**src/rtl/rotate_tile_sequencer_if.sv**
```systemverilog
// Handshake and configuration bundle between the rotation tile sequencer and its DMA/core/host side.
// master = sequencer (issues tile requests), slave = environment (config, acks, completions).
interface rotate_tile_sequencer_if #(
  parameter int P_ADDR_W = 32
);
  logic                I_TS_RESET;
  logic                I_TS_START;
  logic [15:0]         I_TS_WIDTH;
  logic [15:0]         I_TS_HEIGHT;
  logic [1:0]          I_TS_DEGREES;
  logic                I_TS_DIRECTION;
  logic [P_ADDR_W-1:0] I_TS_SRC_BASE;
  logic [P_ADDR_W-1:0] I_TS_DST_BASE;
  logic                O_TS_RD_REQ;
  logic                O_TS_WR_REQ;
  logic [P_ADDR_W-1:0] O_TS_ADDR;
  logic [15:0]         O_TS_STRIDE;
  logic                I_TS_ACK;
  logic                I_TS_XFER_DONE;
  logic                O_TS_CORE_GO;
  logic                I_TS_CORE_DONE;
  logic                O_TS_BUSY;
  logic                O_TS_DONE;
  logic                O_TS_ERR;

  modport master (
    input  I_TS_RESET, I_TS_START, I_TS_WIDTH, I_TS_HEIGHT, I_TS_DEGREES, I_TS_DIRECTION,
           I_TS_SRC_BASE, I_TS_DST_BASE, I_TS_ACK, I_TS_XFER_DONE, I_TS_CORE_DONE,
    output O_TS_RD_REQ, O_TS_WR_REQ, O_TS_ADDR, O_TS_STRIDE, O_TS_CORE_GO,
           O_TS_BUSY, O_TS_DONE, O_TS_ERR
  );

  modport slave (
    output I_TS_RESET, I_TS_START, I_TS_WIDTH, I_TS_HEIGHT, I_TS_DEGREES, I_TS_DIRECTION,
           I_TS_SRC_BASE, I_TS_DST_BASE, I_TS_ACK, I_TS_XFER_DONE, I_TS_CORE_DONE,
    input  O_TS_RD_REQ, O_TS_WR_REQ, O_TS_ADDR, O_TS_STRIDE, O_TS_CORE_GO,
           O_TS_BUSY, O_TS_DONE, O_TS_ERR
  );
endinterface

```
**src/rtl/rotate_tile_sequencer.sv**
```systemverilog
// Frame scheduler: walks source tiles row-major, per tile DMA read -> core pass -> DMA write to rotated slot.
// First read request 1 cycle after START; requests hold until ACK, waits stall indefinitely on DMA/core.
module rotate_tile_sequencer #(
  parameter int P_TILE_DIM = 8,
  parameter int P_BPP      = 3,
  parameter int P_ADDR_W   = 32
) (
  input  logic I_TS_HCLK,
  input  logic I_TS_HRESET_N,
  rotate_tile_sequencer_if.master ts
);
  localparam int                 LG        = $clog2(P_TILE_DIM);
  localparam int                 CW        = 16 - LG;
  localparam logic [15:0]        DIM_MASK  = 16'(P_TILE_DIM - 1);
  localparam logic [CW-1:0]      ONE       = CW'(1);
  localparam logic [P_ADDR_W-1:0] TILE_ROW = P_ADDR_W'(P_TILE_DIM * P_BPP);

  typedef enum logic [3:0] {
    S_IDLE, S_RD_REQ, S_RD_WAIT, S_CORE_GO, S_CORE_WAIT,
    S_WR_REQ, S_WR_WAIT, S_NEXT, S_FIN
  } state_t;

  state_t              r_state;
  logic [CW-1:0]       r_tx, r_ty, r_tx_n, r_ty_n;
  logic [1:0]          r_q;
  logic [P_ADDR_W-1:0] r_ss;
  logic [15:0]         r_sd;
  logic [P_ADDR_W-1:0] r_src_base, r_dst_base;
  logic                r_rd_req, r_wr_req, r_core_go, r_busy, r_done, r_err;
  logic [P_ADDR_W-1:0] r_addr;
  logic [15:0]         r_stride;

  logic                w_cfg_ok;
  logic [1:0]          w_q_in;
  logic [15:0]         w_sd_dim, w_sd_in;
  logic [P_ADDR_W-1:0] w_ss_in;
  logic [CW-1:0]       w_tx_n_in, w_ty_n_in;
  logic                w_row_end, w_last;
  logic [CW-1:0]       w_nx_tx, w_nx_ty, w_dx, w_dy;
  logic [P_ADDR_W-1:0] w_nx_src, w_dst_addr;

  // Config decode straight from the inputs, consumed only in the START cycle.
  assign w_cfg_ok  = (ts.I_TS_WIDTH != 16'd0) && ((ts.I_TS_WIDTH & DIM_MASK) == 16'd0) &&
                     (ts.I_TS_HEIGHT != 16'd0) && ((ts.I_TS_HEIGHT & DIM_MASK) == 16'd0);
  assign w_q_in    = ts.I_TS_DIRECTION ? 2'(2'd0 - ts.I_TS_DEGREES) : ts.I_TS_DEGREES;
  assign w_sd_dim  = w_q_in[0] ? ts.I_TS_HEIGHT : ts.I_TS_WIDTH;
  assign w_sd_in   = w_sd_dim * 16'(P_BPP);
  assign w_ss_in   = P_ADDR_W'(ts.I_TS_WIDTH) * P_ADDR_W'(P_BPP);
  assign w_tx_n_in = ts.I_TS_WIDTH[15:LG];
  assign w_ty_n_in = ts.I_TS_HEIGHT[15:LG];

  assign w_row_end = (r_tx == r_tx_n - ONE);
  assign w_last    = w_row_end && (r_ty == r_ty_n - ONE);
  assign w_nx_tx   = w_row_end ? '0 : r_tx + ONE;
  assign w_nx_ty   = w_row_end ? r_ty + ONE : r_ty;
  assign w_nx_src  = r_src_base + ((P_ADDR_W'(w_nx_ty) * r_ss) << LG) + P_ADDR_W'(w_nx_tx) * TILE_ROW;

  // Destination tile for q clockwise quarter-turns of the current source tile.
  always_comb begin
    w_dx = r_tx;
    w_dy = r_ty;
    case (r_q)
      2'd1: begin
        w_dx = r_ty_n - ONE - r_ty;
        w_dy = r_tx;
      end
      2'd2: begin
        w_dx = r_tx_n - ONE - r_tx;
        w_dy = r_ty_n - ONE - r_ty;
      end
      2'd3: begin
        w_dx = r_ty;
        w_dy = r_tx_n - ONE - r_tx;
      end
      default: ;
    endcase
  end

  assign w_dst_addr = r_dst_base + ((P_ADDR_W'(w_dy) * P_ADDR_W'(r_sd)) << LG) + P_ADDR_W'(w_dx) * TILE_ROW;

  always_ff @(posedge I_TS_HCLK or negedge I_TS_HRESET_N) begin
    if (!I_TS_HRESET_N) begin
      r_state    <= S_IDLE;
      r_tx       <= '0;
      r_ty       <= '0;
      r_tx_n     <= '0;
      r_ty_n     <= '0;
      r_q        <= '0;
      r_ss       <= '0;
      r_sd       <= '0;
      r_src_base <= '0;
      r_dst_base <= '0;
      r_rd_req   <= 1'b0;
      r_wr_req   <= 1'b0;
      r_addr     <= '0;
      r_stride   <= '0;
      r_core_go  <= 1'b0;
      r_busy     <= 1'b0;
      r_done     <= 1'b0;
      r_err      <= 1'b0;
    end else if (ts.I_TS_RESET) begin
      r_state    <= S_IDLE;
      r_tx       <= '0;
      r_ty       <= '0;
      r_tx_n     <= '0;
      r_ty_n     <= '0;
      r_q        <= '0;
      r_ss       <= '0;
      r_sd       <= '0;
      r_src_base <= '0;
      r_dst_base <= '0;
      r_rd_req   <= 1'b0;
      r_wr_req   <= 1'b0;
      r_addr     <= '0;
      r_stride   <= '0;
      r_core_go  <= 1'b0;
      r_busy     <= 1'b0;
      r_done     <= 1'b0;
      r_err      <= 1'b0;
    end else begin
      r_core_go <= 1'b0;
      r_done    <= 1'b0;
      r_err     <= 1'b0;
      case (r_state)
        S_IDLE: begin
          if (ts.I_TS_START) begin
            r_src_base <= ts.I_TS_SRC_BASE;
            r_dst_base <= ts.I_TS_DST_BASE;
            r_tx_n     <= w_tx_n_in;
            r_ty_n     <= w_ty_n_in;
            r_q        <= w_q_in;
            r_ss       <= w_ss_in;
            r_sd       <= w_sd_in;
            r_tx       <= '0;
            r_ty       <= '0;
            if (w_cfg_ok) begin
              // Tile (0,0) sits at the source base, so the first request needs no address math.
              r_busy   <= 1'b1;
              r_rd_req <= 1'b1;
              r_addr   <= ts.I_TS_SRC_BASE;
              r_stride <= w_ss_in[15:0];
              r_state  <= S_RD_REQ;
            end else begin
              r_err <= 1'b1;
            end
          end
        end
        S_RD_REQ: begin
          if (ts.I_TS_ACK) begin
            r_rd_req <= 1'b0;
            r_addr   <= '0;
            r_stride <= '0;
            if (ts.I_TS_XFER_DONE) begin
              r_core_go <= 1'b1;
              r_state   <= S_CORE_GO;
            end else begin
              r_state <= S_RD_WAIT;
            end
          end
        end
        S_RD_WAIT: begin
          if (ts.I_TS_XFER_DONE) begin
            r_core_go <= 1'b1;
            r_state   <= S_CORE_GO;
          end
        end
        S_CORE_GO: r_state <= S_CORE_WAIT;
        S_CORE_WAIT: begin
          if (ts.I_TS_CORE_DONE) begin
            r_wr_req <= 1'b1;
            r_addr   <= w_dst_addr;
            r_stride <= r_sd;
            r_state  <= S_WR_REQ;
          end
        end
        S_WR_REQ: begin
          if (ts.I_TS_ACK) begin
            r_wr_req <= 1'b0;
            r_addr   <= '0;
            r_stride <= '0;
            r_state  <= ts.I_TS_XFER_DONE ? S_NEXT : S_WR_WAIT;
          end
        end
        S_WR_WAIT: begin
          if (ts.I_TS_XFER_DONE) r_state <= S_NEXT;
        end
        S_NEXT: begin
          if (w_last) begin
            r_done  <= 1'b1;
            r_busy  <= 1'b0;
            r_state <= S_FIN;
          end else begin
            r_tx     <= w_nx_tx;
            r_ty     <= w_nx_ty;
            r_rd_req <= 1'b1;
            r_addr   <= w_nx_src;
            r_stride <= r_ss[15:0];
            r_state  <= S_RD_REQ;
          end
        end
        S_FIN:   r_state <= S_IDLE;
        default: r_state <= S_IDLE;
      endcase
    end
  end

  assign ts.O_TS_RD_REQ  = r_rd_req;
  assign ts.O_TS_WR_REQ  = r_wr_req;
  assign ts.O_TS_ADDR    = r_addr;
  assign ts.O_TS_STRIDE  = r_stride;
  assign ts.O_TS_CORE_GO = r_core_go;
  assign ts.O_TS_BUSY    = r_busy;
  assign ts.O_TS_DONE    = r_done;
  assign ts.O_TS_ERR     = r_err;
endmodule

```
**src/flat_wrapper.sv**
```systemverilog
// flat-port wrapper written by rule: the top's interface ports become plain ports
module rotate_tile_sequencer_flat 
#(
  parameter int P_TILE_DIM = 8,
  parameter int P_BPP      = 3,
  parameter int P_ADDR_W   = 32
)
  (I_TS_HCLK, I_TS_HRESET_N, ts_I_TS_RESET, ts_I_TS_START, ts_I_TS_WIDTH, ts_I_TS_HEIGHT, ts_I_TS_DEGREES, ts_I_TS_DIRECTION, ts_I_TS_SRC_BASE, ts_I_TS_DST_BASE, ts_I_TS_ACK, ts_I_TS_XFER_DONE, ts_I_TS_CORE_DONE, ts_O_TS_RD_REQ, ts_O_TS_WR_REQ, ts_O_TS_ADDR, ts_O_TS_STRIDE, ts_O_TS_CORE_GO, ts_O_TS_BUSY, ts_O_TS_DONE, ts_O_TS_ERR);
  rotate_tile_sequencer_if #(.P_ADDR_W(P_ADDR_W)) ts_i ();
  input  logic I_TS_HCLK;
  input  logic I_TS_HRESET_N;
  input wire logic [$bits(ts_i.I_TS_RESET)-1:0] ts_I_TS_RESET;
  input wire logic [$bits(ts_i.I_TS_START)-1:0] ts_I_TS_START;
  input wire logic [$bits(ts_i.I_TS_WIDTH)-1:0] ts_I_TS_WIDTH;
  input wire logic [$bits(ts_i.I_TS_HEIGHT)-1:0] ts_I_TS_HEIGHT;
  input wire logic [$bits(ts_i.I_TS_DEGREES)-1:0] ts_I_TS_DEGREES;
  input wire logic [$bits(ts_i.I_TS_DIRECTION)-1:0] ts_I_TS_DIRECTION;
  input wire logic [$bits(ts_i.I_TS_SRC_BASE)-1:0] ts_I_TS_SRC_BASE;
  input wire logic [$bits(ts_i.I_TS_DST_BASE)-1:0] ts_I_TS_DST_BASE;
  input wire logic [$bits(ts_i.I_TS_ACK)-1:0] ts_I_TS_ACK;
  input wire logic [$bits(ts_i.I_TS_XFER_DONE)-1:0] ts_I_TS_XFER_DONE;
  input wire logic [$bits(ts_i.I_TS_CORE_DONE)-1:0] ts_I_TS_CORE_DONE;
  output wire logic [$bits(ts_i.O_TS_RD_REQ)-1:0] ts_O_TS_RD_REQ;
  output wire logic [$bits(ts_i.O_TS_WR_REQ)-1:0] ts_O_TS_WR_REQ;
  output wire logic [$bits(ts_i.O_TS_ADDR)-1:0] ts_O_TS_ADDR;
  output wire logic [$bits(ts_i.O_TS_STRIDE)-1:0] ts_O_TS_STRIDE;
  output wire logic [$bits(ts_i.O_TS_CORE_GO)-1:0] ts_O_TS_CORE_GO;
  output wire logic [$bits(ts_i.O_TS_BUSY)-1:0] ts_O_TS_BUSY;
  output wire logic [$bits(ts_i.O_TS_DONE)-1:0] ts_O_TS_DONE;
  output wire logic [$bits(ts_i.O_TS_ERR)-1:0] ts_O_TS_ERR;
  assign ts_i.I_TS_RESET = ts_I_TS_RESET;
  assign ts_i.I_TS_START = ts_I_TS_START;
  assign ts_i.I_TS_WIDTH = ts_I_TS_WIDTH;
  assign ts_i.I_TS_HEIGHT = ts_I_TS_HEIGHT;
  assign ts_i.I_TS_DEGREES = ts_I_TS_DEGREES;
  assign ts_i.I_TS_DIRECTION = ts_I_TS_DIRECTION;
  assign ts_i.I_TS_SRC_BASE = ts_I_TS_SRC_BASE;
  assign ts_i.I_TS_DST_BASE = ts_I_TS_DST_BASE;
  assign ts_i.I_TS_ACK = ts_I_TS_ACK;
  assign ts_i.I_TS_XFER_DONE = ts_I_TS_XFER_DONE;
  assign ts_i.I_TS_CORE_DONE = ts_I_TS_CORE_DONE;
  assign ts_O_TS_RD_REQ = ts_i.O_TS_RD_REQ;
  assign ts_O_TS_WR_REQ = ts_i.O_TS_WR_REQ;
  assign ts_O_TS_ADDR = ts_i.O_TS_ADDR;
  assign ts_O_TS_STRIDE = ts_i.O_TS_STRIDE;
  assign ts_O_TS_CORE_GO = ts_i.O_TS_CORE_GO;
  assign ts_O_TS_BUSY = ts_i.O_TS_BUSY;
  assign ts_O_TS_DONE = ts_i.O_TS_DONE;
  assign ts_O_TS_ERR = ts_i.O_TS_ERR;
  rotate_tile_sequencer #(.P_TILE_DIM(P_TILE_DIM), .P_BPP(P_BPP), .P_ADDR_W(P_ADDR_W)) u_core (.I_TS_HCLK(I_TS_HCLK), .I_TS_HRESET_N(I_TS_HRESET_N), .ts(ts_i));
endmodule
```
**config.mk**
```make
export PLATFORM = asap7
export DESIGN_NAME = rotate_tile_sequencer_flat
export DESIGN_NICKNAME = d
export VERILOG_FILES = /design/src/rtl/rotate_tile_sequencer_if.sv /design/src/rtl/rotate_tile_sequencer.sv /design/src/flat_wrapper.sv
export SDC_FILE = /design/constraint.sdc
export NUM_CORES = 2
export LEC_CHECK = 0
export BUFFER_PORTS_ARGS = -buffer_cell BUFx3_ASAP7_75t_R
export CAP_MARGIN = 20
export CORE_MARGIN = 1.2
export CORE_UTILIZATION = 64
export CORNER = BC
export DETAILED_ROUTE_END_ITERATION = 7
export GPL_ROUTABILITY_DRIVEN = 0
export PLACE_DENSITY_LB_ADDON = 0.08
export REMOVE_ABC_BUFFERS = 1
export SYNTH_ARGS = -nofsm -noshare
export SYNTH_HDL_FRONTEND = slang
export SYNTH_SLANG_ARGS = --single-unit
```
**constraint.sdc**
```tcl
# times in ps, capacitances in fF
create_clock -name I_TS_HCLK -period 1440 [get_ports I_TS_HCLK]
set_input_delay 216 -clock I_TS_HCLK [delete_from_list [all_inputs] [get_ports I_TS_HCLK]]
set_output_delay 216 -clock I_TS_HCLK [all_outputs]
set_load 1 [all_outputs]
```
**asap7_excerpts/config.mk**
```make
# From asap7/config.mk (excerpt)
# The design's config.mk overrides what is set with ?=.
export DONT_USE_CELLS          = *x1p*_ASAP7* *xp*_ASAP7*
export DONT_USE_CELLS          += SDF* ICG*
export MIN_ROUTING_LAYER       ?= M2
export MIN_CLK_ROUTING_LAYER   ?= M4
export MAX_ROUTING_LAYER       ?= M7
```
**asap7_excerpts/tech.lef**
```lef
# From asap7/lef/asap7_tech_1x_201209.lef (excerpt)
LAYER M1
  TYPE ROUTING ;
  DIRECTION VERTICAL ;
  PITCH 0.036 ;
  WIDTH 0.018 ;
END M1
LAYER M2
  TYPE ROUTING ;
  DIRECTION HORIZONTAL ;
  WIDTH 0.018 ;
  PITCH 0.045 0.036 ;
END M2
LAYER M3
  TYPE ROUTING ;
  DIRECTION VERTICAL ;
  PITCH 0.036 ;
  WIDTH 0.018 ;
END M3
LAYER M4
  TYPE ROUTING ;
  DIRECTION HORIZONTAL ;
  PITCH 0.048 ;
  WIDTH 0.024 ;
END M4
LAYER M5
  TYPE ROUTING ;
  DIRECTION VERTICAL ;
  PITCH 0.048 ;
  WIDTH 0.024 ;
END M5
LAYER M6
  TYPE ROUTING ;
  DIRECTION HORIZONTAL ;
  PITCH 0.064 ;
  WIDTH 0.032 ;
END M6
LAYER M7
  TYPE ROUTING ;
  DIRECTION VERTICAL ;
  PITCH 0.064 ;
  WIDTH 0.032 ;
  TYPE ROUTING ;
  DIRECTION VERTICAL ;
END M7
# From asap7/lef/asap7sc7p5t_28_R_1x_220121a.lef (excerpt)
SITE asap7sc7p5t
  CLASS CORE ;
  SIZE 0.054 BY 0.270 ;
END asap7sc7p5t
```
**asap7_excerpts/setRC.tcl**
```tcl
# From asap7/setRC.tcl (excerpt)
# Resistance in kohm and capacitance in fF, per um of wire. Final timing uses extracted values instead.
set_layer_rc -layer M2 -resistance 4.62311E-02 -capacitance 1.84542E-01
set_layer_rc -layer M3 -resistance 3.63251E-02 -capacitance 1.53955E-01
set_layer_rc -layer M4 -resistance 2.03083E-02 -capacitance 1.89434E-01
set_layer_rc -layer M5 -resistance 1.93005E-02 -capacitance 1.71593E-01
set_layer_rc -layer M6 -resistance 1.18619E-02 -capacitance 1.76146E-01
set_layer_rc -layer M7 -resistance 1.25311E-02 -capacitance 1.47030E-01
set_wire_rc -signal -resistance 3.23151E-02 -capacitance 1.73323E-01
set_wire_rc -clock -resistance 5.13971E-02 -capacitance 1.44549E-01
```
**asap7_excerpts/cells.lib**
```liberty
/* An excerpt, not the whole library; the values are those that the flow read. Cells: for some kinds
   of gate, the type with the most instances after synthesis. It also covers part of the worst setup
   path after layout. Some of that path's arcs have their delay table, with only the index points
   near the path's slews and loads. Of an arc's conditions, only those that set its delay on the
   path are kept. Further tables are examples, with their first few index points only. All files
   have the units and conditions of the first. Everything else is left out. */
/* asap7/lib/NLDM/asap7sc7p5t_AO_RVT_FF_nldm_211120.lib.gz */
library (asap7sc7p5t_AO_RVT_FF_nldm_211120) {
  delay_model : table_lookup;
  capacitive_load_unit (1,ff);
  leakage_power_unit : "1pW";
  time_unit : "1ps";
  voltage_unit : "1V";
  nom_temperature : 0;
  nom_voltage : 0.77;
  operating_conditions (PVT_0P77V_0C) {
    process : 1;
    temperature : 0;
    voltage : 0.77;
  }
  lu_table_template (delay_template_7x7_x1) {
    variable_1 : input_net_transition;
    variable_2 : total_output_net_capacitance;
  }
  cell (AO221x1_ASAP7_75t_R) {
    area : 0.1458;
    pin (Y) {
      direction : output;
      function : "(A1 * A2) + (B1 * B2) + (C)";
      max_capacitance : 46.08;
      timing () {
        related_pin : "B1";
        timing_sense : positive_unate;
        timing_type : combinational;
        when : "(A1 * !A2 * B2 * !C)";
        cell_rise (delay_template_7x7_x1) {
          index_1 ("10, 20, 40");
          index_2 ("0.72, 1.44");
          values ( \
            "18.2913, 20.8882", \
            "21.0983, 23.6875", \
            "25.1362, 27.7753" \
          );
        }
      }
    }
    pin (A1) {
      direction : input;
      capacitance : 0.524398;
    }
    pin (A2) {
      direction : input;
      capacitance : 0.490212;
    }
    pin (B1) {
      direction : input;
      capacitance : 0.570435;
    }
    pin (B2) {
      direction : input;
      capacitance : 0.537586;
    }
    pin (C) {
      direction : input;
      capacitance : 0.534412;
    }
  }
}
/* asap7/lib/NLDM/asap7sc7p5t_INVBUF_RVT_FF_nldm_220122.lib.gz */
library (asap7sc7p5t_INVBUF_RVT_FF_nldm_211120) {
  cell (INVx1_ASAP7_75t_R) {
    area : 0.04374;
    leakage_power () {
      value : 32.6162;
    }
    pin (Y) {
      direction : output;
      function : "!A";
      max_capacitance : 46.08;
    }
    pin (A) {
      direction : input;
      capacitance : 0.683716;
    }
  }
}
/* asap7/lib/NLDM/asap7sc7p5t_OA_RVT_FF_nldm_211120.lib.gz */
library (asap7sc7p5t_OA_RVT_FF_nldm_211120) {
  lu_table_template (delay_template_7x7_x1) {
    variable_1 : input_net_transition;
    variable_2 : total_output_net_capacitance;
  }
  cell (OA21x2_ASAP7_75t_R) {
    area : 0.10206;
    pin (Y) {
      direction : output;
      function : "(A1 * B) + (A2 * B)";
      max_capacitance : 92.16;
      timing () {
        related_pin : "A2";
        timing_sense : positive_unate;
        timing_type : combinational;
        cell_rise (delay_template_7x7_x1) {
          index_1 ("10, 20");
          index_2 ("1.44, 2.88");
          values ( \
            "16.5926, 19.1316", \
            "19.3188, 21.8512" \
          );
        }
      }
    }
    pin (A1) {
      direction : input;
      capacitance : 0.618357;
    }
    pin (A2) {
      direction : input;
      capacitance : 0.64849;
    }
    pin (B) {
      direction : input;
      capacitance : 0.636321;
    }
  }
}
/* asap7/lib/NLDM/asap7sc7p5t_SIMPLE_RVT_FF_nldm_211120.lib.gz */
library (asap7sc7p5t_SIMPLE_RVT_FF_nldm_250407) {
  lu_table_template (delay_template_7x7) {
    variable_1 : input_net_transition;
    variable_2 : total_output_net_capacitance;
  }
  power_lut_template (power_template_7x7) {
    variable_1 : input_transition_time;
    variable_2 : total_output_net_capacitance;
  }
  cell (AND5x1_ASAP7_75t_R) {
    area : 0.11664;
    pin (Y) {
      direction : output;
      function : "(A * B * C * D * E)";
      max_capacitance : 368.64;
      timing () {
        related_pin : "D";
        timing_sense : positive_unate;
        timing_type : combinational;
        cell_rise (delay_template_7x7) {
          index_1 ("20, 40, 80");
          index_2 ("5.76, 11.52");
          values ( \
            "45.0067, 60.9195", \
            "47.126, 63.0928", \
            "50.1902, 66.3245" \
          );
        }
      }
    }
    pin (A) {
      direction : input;
      capacitance : 0.565781;
    }
    pin (B) {
      direction : input;
      capacitance : 0.521039;
    }
    pin (C) {
      direction : input;
      capacitance : 0.519626;
    }
    pin (D) {
      direction : input;
      capacitance : 0.519304;
    }
    pin (E) {
      direction : input;
      capacitance : 0.560405;
    }
  }
  cell (FAx1_ASAP7_75t_R) {
    area : 0.20412;
    cell_leakage_power : 145.43;
    leakage_power () {
      value : 145.43;
    }
    pin (CON) {
      direction : output;
      function : "(!A * !B) + (!A * !CI) + (!B * !CI)";
      max_capacitance : 46.08;
      internal_power () {
        related_pin : "CI";
        rise_power (power_template_7x7) {
          index_1 ("5, 10");
          index_2 ("0.72, 1.44");
          values ( \
            "0.563796, 0.567679", \
            "0.555499, 0.561588" \
          );
        }
      }
    }
    pin (SN) {
      direction : output;
      function : "(A * B * !CI) + (A * !B * CI) + (!A * B * CI) + (!A * !B * !CI)";
      max_capacitance : 46.08;
      timing () {
        related_pin : "CI";
        timing_sense : positive_unate;
        timing_type : combinational;
        when : "(!A * B)";
        cell_fall (delay_template_7x7) {
          index_1 ("20, 40");
          index_2 ("0.72, 1.44");
          values ( \
            "30.5261, 39.8049", \
            "35.7476, 45.6047" \
          );
        }
      }
    }
    pin (A) {
      direction : input;
      capacitance : 2.04328;
    }
    pin (B) {
      direction : input;
      capacitance : 2.24198;
    }
    pin (CI) {
      direction : input;
      capacitance : 1.65129;
    }
  }
  cell (NAND2x1_ASAP7_75t_R) {
    area : 0.08748;
    pin (Y) {
      direction : output;
      function : "(!A) + (!B)";
      max_capacitance : 46.08;
      timing () {
        related_pin : "A";
        timing_sense : negative_unate;
        timing_type : combinational;
        cell_rise (delay_template_7x7) {
          index_1 ("20, 40, 80");
          index_2 ("23.04, 46.08");
          values ( \
            "72.0438, 132.584", \
            "79.0879, 139.679", \
            "93.2773, 153.858" \
          );
        }
      }
    }
    pin (A) {
      direction : input;
      capacitance : 1.07898;
    }
    pin (B) {
      direction : input;
      capacitance : 1.08055;
    }
  }
  cell (NOR2x1_ASAP7_75t_R) {
    area : 0.08748;
    cell_leakage_power : 45.8729;
    leakage_power () {
      value : 45.8729;
    }
    pin (Y) {
      direction : output;
      function : "(!A * !B)";
      max_capacitance : 46.08;
    }
    pin (A) {
      direction : input;
      capacitance : 1.08944;
    }
    pin (B) {
      direction : input;
      capacitance : 1.10419;
    }
  }
  cell (OR4x1_ASAP7_75t_R) {
    area : 0.10206;
    pin (Y) {
      direction : output;
      function : "(A) + (B) + (C) + (D)";
      max_capacitance : 46.08;
      timing () {
        related_pin : "D";
        timing_sense : positive_unate;
        timing_type : combinational;
        cell_fall (delay_template_7x7) {
          index_1 ("5, 10, 20");
          index_2 ("2.88, 5.76");
          values ( \
            "33.0621, 40.9857", \
            "33.85, 41.7729", \
            "35.3639, 43.2724" \
          );
        }
      }
    }
    pin (A) {
      direction : input;
      capacitance : 0.65693;
    }
    pin (B) {
      direction : input;
      capacitance : 0.613645;
    }
    pin (C) {
      direction : input;
      capacitance : 0.612334;
    }
    pin (D) {
      direction : input;
      capacitance : 0.630443;
    }
  }
  cell (XNOR2x1_ASAP7_75t_R) {
    area : 0.17496;
    pin (Y) {
      direction : output;
      function : "(A * B) + (!A * !B)";
      max_capacitance : 46.08;
      timing () {
        related_pin : "A";
        timing_sense : non_unate;
        timing_type : combinational;
        cell_rise (delay_template_7x7) {
          index_1 ("5, 10");
          index_2 ("0.72, 1.44, 2.88");
          values ( \
            "7.4134, 9.39428, 13.2008", \
            "8.98155, 10.9251, 14.7285" \
          );
        }
      }
    }
    pin (A) {
      direction : input;
      capacitance : 1.68122;
    }
    pin (B) {
      direction : input;
      capacitance : 1.69924;
    }
  }
}
```
### Word level (Yosys, flattened, before mapping)

Index checks and enable logic that the tools add are counted.

* bits in registers: 224
* input port bits: 106
* output and inout port bits: 54
* logic and storage cells: 163

* add/sub/neg operators: 11
* multiply operators: 6
* equality and inequality tests: 22
* multiplexer cells: 83
* reductions and logical operators: 23

Operators with widths (count)
* 32-bit 2-to-1 mux: 15
* 13-bit 2-to-1 mux: 13
* 16-bit 2-to-1 mux: 10
* 32-bit one-hot mux with 4 select lines: 1
* 13-bit one-hot mux with 3 select lines: 2
* 32-bit by 18-bit adder with 32-bit output: 2
* 32-bit adder: 2
* 16-bit one-hot mux with 4 select lines: 1
* 13-bit one-hot mux with 2 select lines: 2
* 4-bit 2-to-1 mux: 9
* 16-bit zero test: 2
* 13-bit by 32-bit multiplier with 29-bit output: 1
* 4-bit one-hot mux with 8 select lines: 1
* 16-bit nonzero test: 2
* 13-bit by 2-bit multiplier with 15-bit output (second input constant): 2
* 13-bit by 16-bit multiplier with 29-bit output: 1
* 13-bit by 1-bit adder with 13-bit output (second input constant): 2
* 13-bit equality test: 2
* 13-bit by 1-bit subtractor with 13-bit output (second input constant): 2
* 13-bit subtractor: 2
* 1-bit 2-to-1 mux: 21
* 3-bit != test (second input constant): 7
* 16-bit by 2-bit multiplier with 18-bit output (second input constant): 1
* 4-bit by 3-bit equality test with 1-bit output (second input constant): 4
* other kinds (24): 38

### Longest topological paths before layout

* word-level depth: 9
* gate-level depth with buffers: 50
* gate-level depth less buffers: 48

### Worst setup path before layout

OpenSTA, ideal clock, no wires.

* path kind: register to register
* start: register u_core.r_tx_n[0]
* end: register u_core.r_addr[30] (netlist: u_core.ts.O_TS_ADDR[30])
* setup time: 15.6 ps
* data arrival time: 1204.8 ps
* data required time: 1424.4 ps
* path slack: 219.5 ps
* stages on the path, launching flop included: 51
* buffers on the path: 3
* clock period less this slack: 1220.5 ps
* cells stage by stage: DFFASRHQNx1 > BUFx2 > XOR2x2 > FAx1 > INVx1 > FAx1 > XNOR2x2 > AND3x1 > AO21x1 > NAND2x1 > OA211x2 > BUFx2 > BUFx2 > NOR2x1 > FAx1 > INVx1 > FAx1 > INVx1 > [15 not listed] > INVx1 > MAJx2 > MAJx2 > AND2x2 > OAI21x1 > AND4x1 > OA21x2 > NAND3x1 > AO32x1 > AO31x2 > AO211x2 > AO22x1 > AO21x1 > OR5x1 > OA211x2 > XNOR2x1 > OA222x2 > OAI22x1

* cells in the longest elaborated chain, start to end: 9

RTL lines
* start, declared: RTL line rotate_tile_sequencer.sv:24 `logic [CW-1:0] r_tx, r_ty, r_tx_n, r_ty_n;`
* start signal, assigned: RTL line rotate_tile_sequencer.sv:129 `r_tx_n <= w_tx_n_in;`
* 13-bit by 1-bit subtractor with 13-bit output *: RTL line rotate_tile_sequencer.sv:52, rotate_tile_sequencer.sv:68, rotate_tile_sequencer.sv:73
* 13-bit subtractor / 13-bit equality test (equally long branches): RTL line rotate_tile_sequencer.sv:68, rotate_tile_sequencer.sv:73, rotate_tile_sequencer.sv:52
* 13-bit one-hot mux with 3 select lines / 13-bit 2-to-1 mux (equally long branches): RTL line rotate_tile_sequencer.sv:62, rotate_tile_sequencer.sv:55
* 13-bit by 16-bit multiplier with 29-bit output / 13-bit by 32-bit multiplier with 29-bit output (equally long branches): RTL line rotate_tile_sequencer.sv:79, rotate_tile_sequencer.sv:56
* 32-bit adder (on tied branches): RTL line rotate_tile_sequencer.sv:79, rotate_tile_sequencer.sv:56
* 32-bit by 18-bit adder with 32-bit output (on tied branches): RTL line rotate_tile_sequencer.sv:79, rotate_tile_sequencer.sv:56
* 32-bit 2-to-1 mux (on tied branches): RTL line rotate_tile_sequencer.sv:169, rotate_tile_sequencer.sv:188
* 32-bit one-hot mux with 4 select lines: RTL line rotate_tile_sequencer.sv:124 `case (r_state)`
* 32-bit 2-to-1 mux: RTL line rotate_tile_sequencer.sv:101 `end else if (ts.I_TS_RESET) begin`
* end signal, assigned: RTL line rotate_tile_sequencer.sv:140 `r_addr <= ts.I_TS_SRC_BASE;`
* end signal, assigned: RTL line rotate_tile_sequencer.sv:171 `r_addr <= w_dst_addr;`
* end signal, assigned: RTL line rotate_tile_sequencer.sv:196 `r_addr <= w_nx_src;`
* end, declared: RTL line rotate_tile_sequencer.sv:30 `logic [P_ADDR_W-1:0] r_addr;`

Mark *: on every way between the ends. The rest lies on a longest branch, timed or not. The select of a mux whose other input is x is not followed.
A chain may end at the register's enable or synchronous reset.

### Final worst setup path

* start: register u_core.r_tx_n[0]
* end: register u_core.r_addr[31] (netlist: u_core.ts.O_TS_ADDR[31])

Same word-level chain as after synthesis.

### Cells and area after synthesis, for the excerpt's cell types

Instances and area
* INVx1: count 827, area 36.173 um^2
* NOR2x1: count 493, area 43.128 um^2
* FAx1: count 382, area 77.974 um^2
* NAND2x1: count 128, area 11.197 um^2
* OA21x2: count 102, area 10.410 um^2
* OR4x1: count 36, area 3.674 um^2
* AO221x1: count 33, area 4.811 um^2
* XNOR2x1: count 9, area 1.575 um^2
* AND5x1: count 8, area 0.933 um^2
* types not in the excerpt (38): count 2216, area 313.980 um^2
* all cells: count 4234, area 503.856 um^2

### Slew, load and delay along the final worst setup path

With extracted wires. A load is pins plus wire; the timer also models wire resistance, so a delay can differ from the table's value at that load.

* path kind: register to register
* launch clock arrival: 72.7 ps

Arcs
* DFFASRHQNx1: pins CLK -> QN, transitions rise -> rise, wire delay to the input 0.0 ps, input transition 14.0 ps, output load 12.72 fF, cell delay 77.3 ps, output arrival 150.0 ps
* AND4x2: pins A -> Y, transitions rise -> rise, wire delay to the input 2.6 ps, input transition 86.6 ps, output load 12.13 fF, cell delay 57.3 ps, output arrival 209.9 ps
* AND5x1: pins D -> Y, transitions rise -> rise, wire delay to the input 3.3 ps, input transition 48.2 ps, output load 1.23 fF, cell delay 35.2 ps, output arrival 248.3 ps
* XNOR2x2: pins A -> Y, transitions rise -> fall, wire delay to the input 0.1 ps, input transition 15.8 ps, output load 2.54 fF, cell delay 29.1 ps, output arrival 277.5 ps
* OR3x1: pins C -> Y, transitions fall -> fall, wire delay to the input 0.2 ps, input transition 11.5 ps, output load 2.13 fF, cell delay 25.4 ps, output arrival 303.1 ps
* OR2x2: pins B -> Y, transitions fall -> fall, wire delay to the input 0.2 ps, input transition 16.1 ps, output load 2.08 fF, cell delay 20.6 ps, output arrival 323.9 ps
* OR5x1: pins C -> Y, transitions fall -> fall, wire delay to the input 0.2 ps, input transition 9.8 ps, output load 2.66 fF, cell delay 38.0 ps, output arrival 362.1 ps
* OR3x1: pins C -> Y, transitions fall -> fall, wire delay to the input 0.4 ps, input transition 23.1 ps, output load 6.33 fF, cell delay 38.1 ps, output arrival 400.6 ps
* OR5x1: pins E -> Y, transitions fall -> fall, wire delay to the input 0.6 ps, input transition 38.1 ps, output load 3.52 fF, cell delay 46.1 ps, output arrival 447.2 ps
* NAND2x1: pins A -> Y, transitions fall -> rise, wire delay to the input 0.1 ps, input transition 27.6 ps, output load 24.28 fF, cell delay 75.7 ps, output arrival 523.1 ps
* NOR2x1: pins B -> Y, transitions rise -> fall, wire delay to the input 5.5 ps, input transition 159.1 ps, output load 1.73 fF, cell delay 25.9 ps, output arrival 554.5 ps
* FAx1: pins CI -> SN, transitions fall -> fall, wire delay to the input 0.1 ps, input transition 34.8 ps, output load 0.87 fF, cell delay 36.3 ps, output arrival 590.9 ps
* [18 not listed]
* OR4x1: pins D -> Y, transitions fall -> fall, wire delay to the input 0.0 ps, input transition 9.2 ps, output load 3.73 fF, cell delay 35.7 ps, output arrival 1159.9 ps
* AO221x1: pins A1 -> Y, transitions fall -> fall, wire delay to the input 0.8 ps, input transition 26.2 ps, output load 1.48 fF, cell delay 26.5 ps, output arrival 1187.2 ps
* AND4x1: pins A -> Y, transitions fall -> fall, wire delay to the input 0.1 ps, input transition 13.1 ps, output load 0.78 fF, cell delay 12.9 ps, output arrival 1200.2 ps
* OR3x1: pins B -> Y, transitions fall -> fall, wire delay to the input 0.1 ps, input transition 6.8 ps, output load 3.31 fF, cell delay 27.2 ps, output arrival 1227.5 ps
* OR2x2: pins B -> Y, transitions fall -> fall, wire delay to the input 0.6 ps, input transition 22.1 ps, output load 2.26 fF, cell delay 22.6 ps, output arrival 1250.7 ps
* MAJx2: pins C -> Y, transitions fall -> fall, wire delay to the input 0.1 ps, input transition 10.4 ps, output load 1.17 fF, cell delay 20.4 ps, output arrival 1271.2 ps
* MAJx2: pins C -> Y, transitions fall -> fall, wire delay to the input 0.1 ps, input transition 8.0 ps, output load 2.12 fF, cell delay 21.4 ps, output arrival 1292.7 ps
* OR5x1: pins B -> Y, transitions fall -> fall, wire delay to the input 0.1 ps, input transition 10.7 ps, output load 0.76 fF, cell delay 28.9 ps, output arrival 1321.7 ps
* OA21x2: pins B -> Y, transitions fall -> fall, wire delay to the input 0.1 ps, input transition 11.5 ps, output load 1.76 fF, cell delay 15.0 ps, output arrival 1336.8 ps
* XNOR2x1: pins A -> Y, transitions fall -> rise, wire delay to the input 0.1 ps, input transition 9.0 ps, output load 0.63 fF, cell delay 8.4 ps, output arrival 1345.3 ps
* AO221x1: pins B1 -> Y, transitions rise -> rise, wire delay to the input 0.0 ps, input transition 12.0 ps, output load 0.72 fF, cell delay 18.8 ps, output arrival 1364.2 ps
* OA21x2: pins A2 -> Y, transitions rise -> rise, wire delay to the input 0.1 ps, input transition 10.9 ps, output load 0.74 fF, cell delay 15.6 ps, output arrival 1379.8 ps

* data arrival time: 1379.9 ps
* data required time: 1491.5 ps
* path slack: 111.6 ps

==> results by group <==
Status
  • Status: completed

Hold path
  • Worst min path class: flip-flop to flip-flop
  • Hold EP: u_core.ts.O_TS_ADDR[1]$_DFFE_PN0P_
  • Hold-critical path depth: 1
  • Hold path startpoint: u_core.ts.O_TS_ADDR[1]$_DFFE_PN0P_

Clock tree
  • Cts repair resizes: 0
  • CTS sink cnt: 210
  • CTS tree: done
  • Post CTS Setup Buffer Count: 0
  • # hold bufs at CTS: 0
  • Htree depth: 1
  • Clock transition at the registers of the reported paths: 14 ps
  • CTS Buf Count: 16
  • Longest Clk Path Bufs: 3
  • Worst skew pair latency: 73 ps
  • Root Buffer: BUFx8

Global routing
  • Global-route wire length before repair: 18.0 mm
  • Gr ovfl total: 0
  • Vias in the first global route: 32,300
  • Total GRT Usage: 15.1%
  • Largest net degree at the start of global routing: 84

Finish
  • Area delta synth->final: 3.65%
  • Share of cells above drive strength 1: 27.7%
  • Antenna diode count: 0
  • Design Area, Final: 522 um^2
  • Nets@finish: 4,852

Synth
  • Synthesized flop and latch total: 210
  • Post-synthesis async set-or-reset flop share: 100%
  • Ys flop type: DFFASRHQNx1
  • Sequential-to-total area share from yosys stat: 15.8%
  • Post-synthesis compound-gate area fraction: 20.5%
  • Mapped Area: 504 um^2
  • Area contributors post-synth: DFFASRHQNx1, FAx1, XNOR2x2
  • Main combinational cell family by area after synthesis: simple AND/OR/NAND/NOR gates
  • Synthesized area per cell: 0.119 um^2
  • Synth top cells by count: INVx1, NOR2x1, FAx1
  • Area share of and/or/nand/nor cells after synthesis: 21.8%
  • Share of the synthesized area in the top cell type: 15.8%
  • Top-count cell post-synth: INVx1
  • Post-synthesis adder-cell area fraction: 17.2%
  • Synth warn: 1
  • Leading area contributor after synthesis: DFFASRHQNx1
  • Distinct cells, synth: 47
  • XOR/XNOR Fraction of Synth Area: 13.5%
  • Gate Count Post-Synth: 4,234

Route
  • Drt first pass iters: 4
  • M4 Routed Length: 1.66 mm
  • Final wirelength: 11.8 mm
  • DR vias: 37,000
  • WL M3: 5.74 mm
  • Antenna viol nets, final: 0
  • Detailed-routing wirelength on M2: 4.01 mm
  • Number of remaining DRC errors: 0
  • Initial drt markers: 895
  • Number of vias per cell: 7.98
  • Drt wl/cell: 2.54 um

Timing
  • Worst Skew: 10.5 ps
  • RSZ-0062 raised after global routing: false
  • Final setup fails: 0
  • Slew Viols, Final: 0
  • Period minus WS final: 1328 ps
  • Fin. Hold Viols: 0
  • Relative slew slack: 25.9%
  • Max Clock Freq: 0.753 GHz
  • Tcrit/Tclk final: 92.2%
  • Setup TNS Final: 0 ps
  • Worst Max-Slew Pin Slew: 237 ps

Placement
  • Final HPWL DP: 9.39 mm
  • Post-Place Cell Area: 516 um^2
  • Port bufs: 159

Pwr
  • PD cells: 3960 mW/mm^2
  • Int Power: 1.03 mW
  • Gate power share: 73.3%
  • Final Total Pwr: 2.07 mW
  • Lkg Pwr: 334 nW
  • Worst VDD drop: 3.33 mV
  • P_sw: 1.04 mW
  • Sequential Power Share: 17.0%
  • Sw Share: 50.2%
  • Clock power frac: 9.7%

Floorplan
  • Starting Density: 64.8%
  • Die height: 30.5 um
  • # IOs: 160
  • Core Area: 778 um^2
  • Site Rows: 103
  • Die X: 30.5 um
  • Die footprint: 928 um^2

Setup path
  • Delay-heaviest family, CP: simple AND/OR/NAND/NOR gates
  • CP Buf/Inv Count: 4
  • Reg2Reg Launch Point: u_core.r_tx_n[0]$_DFFE_PN0P_
  • RR Endpoint: u_core.ts.O_TS_ADDR[31]$_DFFE_PN0P_
  • Setup CP Type: flip-flop to flip-flop
  • Crit. End Element: flip-flop
  • Worst Path Arrival: 1380 ps
  • R2r worst-path depth: 41
  • Most used cell, CP: FAx1
  • CP max stage cell: FAx1
  • R2R setup slack: 112 ps
  • CP max stage delay: 102 ps
  • Required @ worst endpoint: 1492 ps
  • Critical-path maximum fanout: 20
  • Startpoint Class: flip-flop

Run
  • Max-cap violation count: 0
-- how the worst max path moves through the flow --
stage | cells after the start | start | to | slack (ps)
floorplan | 42 | u_core.r_q[0]$_DFFE_PN0P_ | u_core.ts.O_TS_ADDR[30]$_DFFE_PN0P_ | 87
global placement | 41 | u_core.r_tx_n[0]$_DFFE_PN0P_ | u_core.ts.O_TS_ADDR[31]$_DFFE_PN0P_ | 147
detailed placement | 46 | u_core.r_tx_n[0]$_DFFE_PN0P_ | u_core.ts.O_TS_ADDR[30]$_DFFE_PN0P_ | 133
CTS | 46 | u_core.r_tx_n[0]$_DFFE_PN0P_ | u_core.ts.O_TS_ADDR[30]$_DFFE_PN0P_ | 125
global route | 44 | u_core.r_tx_n[0]$_DFFE_PN0P_ | u_core.ts.O_TS_ADDR[30]$_DFFE_PN0P_ | 69
finish | 41 | u_core.r_tx_n[0]$_DFFE_PN0P_ | u_core.ts.O_TS_ADDR[31]$_DFFE_PN0P_ | 112
-- sequential cells by signal (all words and copies together) (netlist names), 2 cells and up --
register and flops:
u_core.r_ty 13, u_core.r_tx 13, u_core.r_ty_n 13, u_core.r_dst_base 32, u_core.r_sd 16, u_core.r_q 2
u_core.ts.O_TS_ADDR 32, u_core.r_src_base 32, u_core.r_state 4, u_core.r_tx_n 13, u_core.r_ss 18, u_core.ts.O_TS_STRIDE 16
-- power by group through the flow --
stage | registers, mW | logic (mW) | clock network, mW
detailed placement | 0.352 | 1.51 | 0
global placement | 0.352 | 1.50 | 0
CTS | 0.349 | 1.51 | 0.201
global route | 0.354 | 1.57 | 0.209
floorplan | 0.336 | 1.26 | 0
finish | 0.351 | 1.51 | 0.201
-- cells in the final DEF (no fill, tap or decap), types with 98 or more instances in the layout --
cell type	count
AND2x2	142
AO21x1	207
AO22x1	98
BUFx3	176
DFFASRHQNx1	210
FAx1	382
INVx1	827
NAND2x1	128
NOR2x1	492
OA21x2	102
OR2x2	114
OR3x1	114
TIEHIx1	210
XNOR2x2	312
XOR2x2	101
-- through the flow --
step / hold WS [ps] / instances / util, % / worst slack, ps
global placement: 37.2 / 4604 / 66.3 / 147
detailed placement: 38.0 / 4604 / 66.3 / 133
floorplan: 36.6 / 4169 / - / 87.3
global route: 39.2 / 4631 / 67.1 / 69.4
finish: 38.0 / 4631 / 67.1 / 112
CTS: 38.1 / 4631 / 67.1 / 125
-- metal layers --
| metal | GRT usage, % | vias up | part of all wire (%) |
|---|---|---|---|
| M7 | 0 | - | 0 |
| M6 | 0 | 2 | 0.085 |
| M5 | 2.76 | 14 | 3.0 |
| M4 | 4.22 | 211 | 14 |
| M3 | 30.4 | 2805 | 49 |
| M2 | 36.6 | 21100 | 34 |
| M1 | - | 12900 | - |
-- kinds of logic after synthesis --
| family | Yosys count |
|---|---|
| compound gates | 844 |
| other cells | 1 |
| fa+ha+maj | 449 |
| flops | 210 |
| buf+inv | 1101 |
| simple gates | 1207 |
| xor+xnor | 422 |
-- worst reg2reg max path: cells and delay by family, from the launching register on --
| family | cells | stage delay [ps] |
|---|---|---|
| xor+xnor | 3 | 78 |
| simple gates | 17 | 569 |
| flops | 1 | 77 |
| fa+ha+maj | 8 | 341 |
| buf+inv | 4 | 60 |
| compound gates | 9 | 182 |
-- layout make-up --
type	count	area [um^2]
Inverter	827	36.2
Sequential cell	210	79.6
Tie cell	210	9.19
Clock inverter	7	1.47
Tap cell	258	7.52
Fill cell	4423	256
Timing Repair Buffer	177	15.5
Clock buffer	20	5.09
Multi-Input combinational cell	2922	368
(Power assumes the default switching activity.)
